$ cat config.mk
export PLATFORM = ihp-sg13g2
export DESIGN_NAME = input_conditioner
export DESIGN_NICKNAME = d
export VERILOG_FILES = /design/src/rtl/input_conditioner.sv
export SDC_FILE = /design/constraint.sdc
export NUM_CORES = 1
export LEC_CHECK = 0
export ABC_CLOCK_PERIOD_IN_PS = 1300
export BUFFER_PORTS_ARGS = -buffer_cell sg13g2_buf_2
export CAP_MARGIN = 0
export CORE_UTILIZATION = 35
export CTS_BUF_LIST = sg13g2_buf_8
export CTS_CLUSTER_DIAMETER = 40
export DETAILED_ROUTE_END_ITERATION = 10
export GPL_ROUTABILITY_DRIVEN = 1
export SYNTH_ARGS = -nofsm -noshare
export SYNTH_HDL_FRONTEND = slang
export SYNTH_SLANG_ARGS = --single-unit
export TNS_END_PERCENT = 50
$ cat constraint.sdc
create_clock -name clk -period 1.3 [get_ports clk]
set_clock_uncertainty 0.05 [all_clocks]
set_input_delay 0.13 -clock clk [delete_from_list [all_inputs] [get_ports clk]]
set_output_delay 0.13 -clock clk [all_outputs]
set_load 0.01 [all_outputs]
$ cat src/rtl/input_conditioner.sv
// Input conditioner for four raw push-button/coin pins. Each channel is synchronized and
// debounced, then a fixed-priority arbiter emits at most one single-cycle press pulse per clock.
module input_conditioner #(
    parameter  int DEBOUNCE_CYCLES = 1_000_000,
    localparam int CNT_W           = $clog2(DEBOUNCE_CYCLES)
) (
    input  logic       clk,
    input  logic       reset_n,
    input  logic       coin_10_raw,
    input  logic       coin_25_raw,
    input  logic       next_raw,
    input  logic       select_raw,
    output logic       coin_10_pulse,
    output logic       coin_25_pulse,
    output logic       next_pulse,
    output logic       select_pulse,
    output logic [3:0] level,
    output logic       busy
);

    localparam logic [CNT_W-1:0] CNT_MAX = CNT_W'(DEBOUNCE_CYCLES - 1);

    // Channel index: 0 = coin_10, 1 = coin_25, 2 = next, 3 = select.
    logic [3:0]             raw_s;
    logic [3:0]             sync1_q;
    logic [3:0]             sync2_q;
    logic [3:0][CNT_W-1:0]  cnt_q;
    logic [3:0][CNT_W-1:0]  cnt_d;
    logic [3:0]             stable_q;
    logic [3:0]             stable_d;
    logic [3:0]             press_s;
    logic [3:0]             pending_q;
    logic [3:0]             pending_d;
    logic [3:0]             grant_s;
    logic [3:0]             pulse_q;
    logic [3:0]             pulse_d;

    assign raw_s = {select_raw, next_raw, coin_25_raw, coin_10_raw};

    // Debounce: the stable level flips only after DEBOUNCE_CYCLES consecutive disagreements.
    always_comb begin
        cnt_d    = cnt_q;
        stable_d = stable_q;
        for (int i = 0; i < 4; i++) begin
            if (sync2_q[i] == stable_q[i]) begin
                cnt_d[i] = '0;
            end else if (cnt_q[i] == CNT_MAX) begin
                stable_d[i] = sync2_q[i];
                cnt_d[i]    = '0;
            end else begin
                cnt_d[i] = cnt_q[i] + CNT_W'(1);
            end
        end
        press_s = stable_d & ~stable_q;
    end

    // Fixed-priority grant: coin_25 > coin_10 > select > next.
    always_comb begin
        grant_s = 4'b0000;
        if (pending_q[1]) begin
            grant_s = 4'b0010;
        end else if (pending_q[0]) begin
            grant_s = 4'b0001;
        end else if (pending_q[3]) begin
            grant_s = 4'b1000;
        end else if (pending_q[2]) begin
            grant_s = 4'b0100;
        end else begin
            grant_s = 4'b0000;
        end
        // A press landing on another channel's grant edge simply waits in pending.
        pending_d = (pending_q & ~grant_s) | press_s;
        pulse_d   = grant_s;
    end

    // State registers: synchronizers, debounce counters, levels, pending flags and pulses.
    always_ff @(posedge clk or negedge reset_n) begin
        if (!reset_n) begin
            sync1_q   <= 4'b0000;
            sync2_q   <= 4'b0000;
            cnt_q     <= '0;
            stable_q  <= 4'b0000;
            pending_q <= 4'b0000;
            pulse_q   <= 4'b0000;
        end else begin
            sync1_q   <= raw_s;
            sync2_q   <= sync1_q;
            cnt_q     <= cnt_d;
            stable_q  <= stable_d;
            pending_q <= pending_d;
            pulse_q   <= pulse_d;
        end
    end

    assign coin_10_pulse = pulse_q[0];
    assign coin_25_pulse = pulse_q[1];
    assign next_pulse    = pulse_q[2];
    assign select_pulse  = pulse_q[3];
    assign level         = stable_q;
    assign busy          = |pending_q;

endmodule

# After elaboration in Yosys (flattened, before gate mapping)
# Index checks and enable logic that the tools add are counted.
# classes
n_addsub	4
mul	0
n_div	0
n_lt_le_gt_ge	0
eq_ne	8
shift	0
n_mux	20
bitwise	5
reduce_logical	1
# ops
operator	n
20-bit 2-to-1 mux	8
20-bit by 1-bit adder with 20-bit output (second input constant)	4
20-bit equality test (second input constant)	4
4-bit 2-to-1 mux	3
4-bit AND	2
1-bit 2-to-1 mux	8
4-bit NOT	2
1-bit equality test	4
4-bit OR	1
4-bit OR reduction	1
3-bit 2-to-1 mux	1
# totals
ff_bits	100
latchBits	0
ramBits	0
rom_bits	0
inputBits	6
output_inout_bits	9
elab_cells	47
mem_count	0

# Longest topological paths before layout
# Gate-level depths: netlist of the first run.
# depth
depth_word	7
mapped_depth	7
ltp_nobuf	4

# Least setup slack after synthesis of the first run
# OpenSTA, ideal clock, no wires.
# synth_timing
kind	reg-to-reg
from	register cnt_q[60] in the netlist's numbering
to	register stable_q[3] (netlist: level[3])
arrival_time_ps	1084
setup_slack_ps	44
path_stages_with_launch	7
synth_period_minus_slack_ps	1256
cell_sequence	dfrbpq_1 buf_8 and4_1 buf_8 nand3_1 nor4_2 mux2_1
# synth_via
elab_chain_len	3
# synth_rtl
item	line_no	rtl
start, declared	27	logic [3:0][CNT_W-1:0] cnt_q;
start signal, assigned	88	cnt_q <= cnt_d;
20-bit equality test	47	end else if (cnt_q[i] == CNT_MAX) begin
1-bit 2-to-1 mux	47	
1-bit 2-to-1 mux	45	if (sync2_q[i] == stable_q[i]) begin
end signal, assigned	89	stable_q <= stable_d;
end, declared	29	logic [3:0] stable_q;
# Every way passes these cells.

# Worst setup path in the final report of the first run
# layout_timing
from	register cnt_q[41] in the netlist's numbering
to	register stable_q[2] (netlist: level[2])
# Same word-level chain as after synthesis.

==> flow_metrics.tcl, run 1 <==
set metrics [dict create \
    status "finished, violations left" \
    violations "fanout limit" \
    hold_path.class "primary input to asynchronous set/reset pin" \
    ff2ff_setup_slack_ps 60 \
    final_common_cell "dfrbpq_1" \
    setup_tns_ps 0 \
    crit_path_end_kind "flop" \
    routed-wl-metal4_um 357 \
    areaGrowthSynthToFinish_pct 8.26 \
    yosysWarnings 1 \
    first_iter_violations 192 \
    numPortBuffers 14 \
    track_usage 0.0486 \
    htree_levels 4 \
    die-area_um2 38300 \
    ys_seq_elements 100 \
    setup_viol_count_final 0 \
    fanout_violations 1 \
    grt_pass1_vias 3777 \
    route.detailed.drc 0 \
    max_freq_mhz 803 \
    num_vias 3756 \
    antenna_cells 0 \
    dp_cells 534 \
    path_clk_slew_ps 30 \
    worst_pin_slew_ps 283 \
    clk_path_buf_depth 2 \
    gp_congestion 0.458 \
    core_area_um2 25500 \
    clock_sinks 100 \
    finish.utilization 0.384 \
    tapCellCount 0 \
    power_leakage_nw 1010 \
    power_density_nw_per_um2 622 \
    syn_area_um2 9030 \
    wl_metal3_um 5860 \
    place_area_um2 9210 \
    n_fill_cell 1603 \
    layout.area.seq_um2 4910 \
    fin_area_um2 9770 \
    cp-start-kind "flop" \
    cp.arrival_ps 1310 \
    dr.pass1.iters 4 \
    maxSlewViolCount 0 \
    ios 15 \
    max_slew_margin 0.887 \
    drtAntennaViolNets 0 \
    die_h_um 196 \
    path_max_fanout 7 \
    rows 42 \
    root_buffer "buf_8" \
    clock_latency_ps 230 \
    wl_per_cell_um 23.8 \
    cts_buffers 17 \
    antenna_found_initial 0 \
    grt_setup_unrepaired "yes" \
    synthCells 505 \
    grt_start_max_net_pins 17 \
    nNetsFinal 563 \
    cp.required_ps 1360 \
    synth_cell_types 30 \
    mostFrequentLayoutCells "dfrbpq_1, nor2_1, buf_1" \
    final-hold-violation-count 0 \
    wl_metal2_um 7270 \
    grt_pass1_wl_um 22200 \
    final.period_utilization 0.957 \
    yosys_most_used_dff "dfrbpq_1" \
    peakVddDrop_uv 8960 \
    fin_cells 567 \
    seq_area_frac_synth 0.543 \
    timing.max_cap.violations 0 \
    initial_core_util 0.355 \
    hpwl_um 9990 \
    criticalPathCategory "flop to flop" \
    grt-ovfl-total 0 \
    routed_wl_um 13500 \
    multi_input_area_um2 3690 \
    drive_gt1_frac 0.0794 \
    min_period_ps 1240 \
    cts_tree "done" \
    vias_per_cell 6.62 \
    post_synth.cell_area_avg_um2 17.9 \
    synth.net_count 511 \
    post-cts-setup-buffers 0 \
    die_x_um 196 \
]
synth_stat cells, types with 9 or more instances:
| cell | number | area, um^2 |
|---|---|---|
| nand3_1 | 22 | 200 |
| or3_1 | 14 | 178 |
| and2_1 | 9 | 81.6 |
| buf_1 | 27 | 196 |
| dfrbpq_1 | 100 | 4900 |
| xor2_1 | 16 | 232 |
| nor3_1 | 26 | 236 |
| o21ai_1 | 19 | 172 |
| nand4_1 | 23 | 250 |
| xnor2_1 | 40 | 581 |
| nor4_1 | 21 | 229 |
| nor2_1 | 59 | 428 |
| a21oi_1 | 15 | 136 |
| or4_1 | 10 | 145 |
| nand2_1 | 20 | 145 |
| inv_1 | 22 | 120 |
power by group:
| part | internal, mW | switching, mW | total (mW) |
|---|---|---|---|
| clock | 0.981 | 0.750 | 1.73 |
| combinational | 0.0461 | 0.0797 | 0.126 |
| sequential | 4.20 | 0.0267 | 4.23 |
sequential cells by signal, summed over array words and instances (netlist names):
register   count
sync1_q        4
pending_q      4
pulse_q        4
cnt_q         80
level          4
sync2_q        4
critical path: stages, from the launching register on:
cell	delay (ps)
dfrbpq_1	230
and4_1	230
and3_1	170
and4_1	270
mux2_1	190
worst paths after layout:
kind / startpoint / end / cells after the start
min in group clk: sync1_q[1] / sync2_q[1] / 0
max reg2reg: cnt_q[41] / level[2] / 4
max: cnt_q[41] / level[2] / 4
max in group asynchronous: reset_n / cnt_q[16] / 3
min reg2reg: sync1_q[1] / sync2_q[1] / 0
min: reset_n / cnt_q[51] / 1
cells by family after synthesis:
group / Yosys count / share of synthesized area
muxes: 4 / 0.00804
AOI/OAI and AO/OA: 46 / 0.0527
buffers and inverters: 59 / 0.0505
DFF: 100 / 0.543
xor gates and xnor gates: 56 / 0.0901
and+or+nand+nor: 240 / 0.256
per-stage QoR:
step	setup slack [ps]	hold WS [ps]	total power [mW]
after floorplan	44.2	112	4.32
after global placement	99.1	134	4.38
after detailed placement	72.3	134	4.38
after CTS	60.2	87.1	6.14
after global routing	-9.46	86.6	6.26
final	55.3	92.5	6.08
final cells by class:
cell class | instances | share of cell area
clock buffers | 17 | 0.0410
flip-flops and latches | 100 | 0.502
repair buffers | 70 | 0.0600
clock inverters | 12 | 0.00668
multi-input cells | 346 | 0.378
inverters | 22 | 0.0123
per-layer routing:
metal | part of all wire | track usage | up-vias
Metal1 | - | - | 1958
Metal2 | 0.54 | 0.122 | 1714
Metal3 | 0.43 | 0.0763 | 84
Metal4 | 0.026 | 0.000811 | 0
Metal5 | 0 | 0 | -
timing repair:
action,CTS,global route
endpoints found under the hold margin,4,0
hold buffers,4,0
resized for setup,0,8
endpoints found under the setup margin,0,13
Note: power is estimated with default switching activity, not from simulation.
==> run 2, diff against run 1 <==
- BUFFER_PORTS_ARGS: -buffer_cell sg13g2_buf_2 -> default
- DONT_BUFFER_PORTS: default -> 1
==> run 2 against run 1 <==
Net effect: the flow finishes with violations (hold timing, fanout limit); critical endpoint is now cnt_q[77]; clock-buffer cell count is the same; highest routed layer unchanged; sequential cell count unchanged; total power fell by 0.64%; via count down 5.0%; utilization down 0.93 points; maximum frequency shrank 0.28%; die area unchanged; largest cell class unchanged; cell count decreased by 5.1%; clock power hardly changed; largest power group unchanged.
==> flow_metrics.tcl, run 2 (same netlist as run 1, synthesis figures left out) <==
set metrics [dict create \
    min_period_ps 1250 \
    root_buffer "buf_8" \
    maxSlewViolCount 0 \
    drive_gt1_frac 0.0520 \
    path_max_fanout 8 \
    wl_per_cell_um 23.9 \
    worst_pin_slew_ps 253 \
    nNetsFinal 534 \
    final_common_cell "dfrbpq_1" \
    hold_path.class "primary input to asynchronous set/reset pin" \
    crit_path_end_kind "flop" \
    vias_per_cell 6.64 \
    status "finished, violations left" \
    critPathMaxStageDelay_ps 320 \
    grt_start_max_net_pins 101 \
    rows 42 \
    fin_cells 538 \
    ff2ff_setup_slack_ps 50 \
    n_fill_cell 1563 \
    route.detailed.drc 0 \
    num_vias 3570 \
    power_density_nw_per_um2 634 \
    gp_congestion 0.458 \
    grt_setup_unrepaired "yes" \
    grt_pass1_vias 3645 \
    final-hold-violation-count 28 \
    slowest_stage "or4_1" \
    multi_input_area_um2 3700 \
    die_h_um 196 \
    grt_pass1_wl_um 21500 \
    antenna_cells 0 \
    layout.area.seq_um2 4900 \
    mostFrequentLayoutCells "dfrbpq_1, nor2_1, xnor2_1" \
    largest_reg_flops 80 \
    setup_tns_ps 0 \
    clock_sinks 100 \
    fin_hold_ws_ps -30.7 \
    track_usage 0.0458 \
    grt-ovfl-total 0 \
    areaGrowthSynthToFinish_pct 5.63 \
    timing.max_cap.violations 0 \
    routed_wl_um 12800 \
    antenna_found_initial 0 \
    ios 15 \
    routed-wl-metal4_um 205 \
    max_freq_mhz 801 \
    total_power_mw 6.04 \
    wl_metal3_um 5630 \
    dp_cells 500 \
    core_area_um2 25500 \
    cts_tree "done" \
    violations "hold timing, fanout limit" \
    max_slew_margin 0.899 \
    finish.utilization 0.375 \
    fanout_violations 1 \
    top_register "cnt_q" \
    die_x_um 196 \
    hpwl_um 9100 \
    numPortBuffers 0 \
    tapCellCount 0 \
    wl_metal2_um 7010 \
    cp.arrival_ps 1280 \
    cp.required_ps 1330 \
    clock_latency_ps 230 \
    peakVddDrop_uv 14200 \
    drtAntennaViolNets 0 \
    final.period_utilization 0.960 \
    fin_ws_ps 51.9 \
    dr.pass1.iters 4 \
    initial_core_util 0.355 \
    cp_cell_sequence "nand3_1 -> or4_1 -> or3_1 -> a221oi_1" \
    dp_slack_ps 36.6 \
    criticalPathCategory "flop to flop" \
    clk_path_buf_depth 2 \
    path_clk_slew_ps 30 \
    cts_buffers 17 \
    power_leakage_nw 1040 \
    htree_levels 4 \
    setup_viol_count_final 0 \
    cp-start-kind "flop" \
    die-area_um2 38300 \
    first_iter_violations 179 \
]
run 2: cell count changes in the layout (fill, tap and decap cells not counted), moves of 2 or more:
cell	before	now
buf_1	46	32
dfrbpq_2	4	2
buf_2	19	4
dfrbpq_1	96	98
run 2: what timing repair did:
| action | CTS | global route |
|---|---|---|
| resized for setup | 0 | 6 |
| hold buffers | 4 | 1 |
| setup buffers | 0 | 4 |
| endpoints found under the hold margin | 4 | 1 |
| setup endpoints to repair | 0 | 22 |
run 2: layout make-up:
cell class | count | share of cell area
clock buffers | 17 | 0.0421
clock inverters | 12 | 0.00685
inverters | 22 | 0.0126
multi-input cells | 346 | 0.388
flip-flops and latches | 100 | 0.514
repair buffers | 41 | 0.0367
run 2: worst max-delay path: cells and delay by family (launching register included):
kind	cells	cell delay, ps
and+or+nand+nor	3	680
DFF	1	220
AOI/OAI and AO/OA	1	150
run 2: path summary, 6_finish.rpt:
path / startpoint / to / depth (start not counted)
setup reg to reg: cnt_q[66] / cnt_q[77] / 4
max in group asynchronous: reset_n / sync2_q[2] / 1
min in group clk: sync1_q[0] / sync2_q[0] / 0
hold reg to reg: sync1_q[0] / sync2_q[0] / 0
hold / removal: reset_n / cnt_q[59] / 0
setup / recovery: cnt_q[66] / cnt_q[77] / 4
run 2: where the power goes:
group          total, mW  internal (mW)  switching, mW
registers           4.22           4.20         0.0268
logic             0.0717         0.0337         0.0380
clock network       1.75          0.981          0.766
total               6.04           5.21          0.831
run 2: per-layer routing:
metal   global-route usage  share of wire  vias up
Metal1                   -              -     1891
Metal2               0.114           0.55     1637
Metal3              0.0725           0.44       42
Metal4            0.000811          0.016        0
Metal5                   0              0        -
run 2: per-stage QoR:
step | instance area [um^2] | hold slack, ps
global placement | 8930 | 112
detailed placement | 8930 | 112
finish | 9530 | -30.7
CTS | 9460 | 19.5
floorplan | 9030 | 112
global route | 9530 | 12.5
==> run 3, diff against run 2 <==
- ABC_CLOCK_PERIOD_IN_PS: 1300 -> 1400
- clock period: 1.3 -> 1.4 ns (I/O delays scaled with it)
==> run 3 against run 2 <==
Net effect: highest routed layer unchanged; clock power fell by 7%; first-iteration DRC count fell by 7.8%; the flow still finishes with violations (hold timing, fanout limit); total power fell by 7.1%; sequential share of layout area rose by 0.67 points; cell count fell by 2.2%; clock-buffer cell count did not move.
==> flow_metrics.tcl, run 3 (same netlist as run 1, synthesis figures left out) <==
set metrics [dict create \
    cp_cell_sequence "nand4_1 -> or4_1 -> or3_1 -> a221oi_1" \
    mostFrequentLayoutCells "dfrbpq_1, nor2_1, xnor2_1" \
    fin_ws_ps 105 \
    cts_tree "done" \
    die_x_um 196 \
    dp_slack_ps 101 \
    clk_path_buf_depth 2 \
    hpwl_um 8560 \
    antenna_found_initial 0 \
    areaGrowthSynthToFinish_pct 4.20 \
    fin_hold_ws_ps -22.4 \
    initial_core_util 0.355 \
    ios 15 \
    grt_pass1_wl_um 20300 \
    hold_path.class "primary input to asynchronous set/reset pin" \
    cp.arrival_ps 1330 \
    root_buffer "buf_8" \
    final_common_cell "dfrbpq_1" \
    antenna_cells 0 \
    min_period_ps 1290 \
    dr.pass1.iters 4 \
    maxSlewViolCount 0 \
    routed_wl_um 12600 \
    timing.max_cap.violations 0 \
    top_register "cnt_q" \
    violations "hold timing, fanout limit" \
    final.period_utilization 0.925 \
    critical-path-top-delay-family "simple AND/OR/NAND/NOR gates" \
    max_freq_mhz 772 \
    gp_congestion 0.457 \
    postCtsResizedCells 0 \
    core_area_um2 25500 \
    grt_start_max_net_pins 101 \
    first_iter_violations 165 \
    cp-start-kind "flop" \
    fanout_violations 1 \
    tapCellCount 0 \
    die_h_um 196 \
    rows 42 \
    crit_buf_inv 0 \
    clock_latency_ps 230 \
    cp.required_ps 1440 \
    grt-ovfl-total 0 \
    power_leakage_nw 1040 \
    setup_viol_count_final 0 \
    max_slew_margin 0.867 \
    num_vias 3544 \
    slowest_stage "or4_1" \
    htree_levels 4 \
    criticalPathCategory "flop to flop" \
    critPathMaxStageDelay_ps 310 \
    track_usage 0.0436 \
    numPortBuffers 0 \
    power_density_nw_per_um2 597 \
    path_max_fanout 6 \
    wl_per_cell_um 23.9 \
    peakVddDrop_uv 6700 \
    cts_buffers 17 \
    clock_sinks 100 \
    setup_tns_ps 0 \
    nNetsFinal 522 \
    grt_pass1_vias 3432 \
    worst_pin_slew_ps 332 \
    vias_per_cell 6.74 \
    status "finished, violations left" \
    die-area_um2 38300 \
    crit_path_end_kind "flop" \
    route.detailed.drc 0 \
    largest_reg_flops 80 \
    path_clk_slew_ps 30 \
    drive_gt1_frac 0.0380 \
    final-hold-violation-count 8 \
    drtAntennaViolNets 0 \
    grt_setup_unrepaired "no" \
]
-- run 3: cell count changes in the layout (fill, tap and decap cells not counted), sizes merged --
| cell | before | now |
|---|---|---|
| buf | 53 | 42 |
| dlygate4sd3 | 5 | 4 |
-- run 3: path summary, 6_finish.rpt --
check,slack (ps),start,cells past startpoint,to
worst min register to register,150,sync1_q[3],0,sync2_q[3]
worst max register to register,110,cnt_q[40],4,cnt_q[59]
worst min-delay path,-20,reset_n,0,level[2]
worst max-delay path,110,cnt_q[40],4,cnt_q[59]
min in group clk,150,sync1_q[3],0,sync2_q[3]
max in group asynchronous,1160,reset_n,0,cnt_q[51]
-- run 3: timing repair --
action,in CTS,in global routing
setup endpoints to repair,0,0
hold buffers,4,0
hold endpoints to repair,4,0
setup buffers,0,0
-- run 3: area by class of cell --
cell class / instances / area, um^2
Multi-Input combinational cell: 346 / 3670
Sequential cell: 100 / 4900
Fill cell: 1565 / 16000
Timing Repair Buffer: 29 / 249
Clock inverter: 12 / 65.3
Inverter: 22 / 120
Clock buffer: 17 / 401
-- run 3: power breakdown --
part / total, mW / switching (mW) / internal, mW
registers: 3.92 / 0.0257 / 3.90
clock network: 1.63 / 0.718 / 0.911
logic: 0.0615 / 0.0325 / 0.0289
-- run 3: metal layers --
layer / track usage / routed length (um) / up-vias
Metal3: 0.0678 / 5340 / 62
Metal5: 0 / 0 / -
Metal4: 0.000695 / 243 / 0
Metal2: 0.111 / 6990 / 1622
Metal1: - / - / 1860
-- run 3: metrics by stage --
step | total power, mW | utilization | cell area, um^2 | cells | hold slack, ps
final | 5.61 | 0.370 | 9410 | 526 | -22.4
after global routing | 5.76 | 0.370 | 9410 | 526 | 17.9
after CTS | 5.66 | 0.370 | 9410 | 526 | 33.5
after detailed placement | 4.02 | 0.349 | 8870 | 493 | 123
after global placement | 4.01 | 0.349 | 8870 | 493 | 122
after floorplan | 4.01 | - | 9030 | 505 | 122
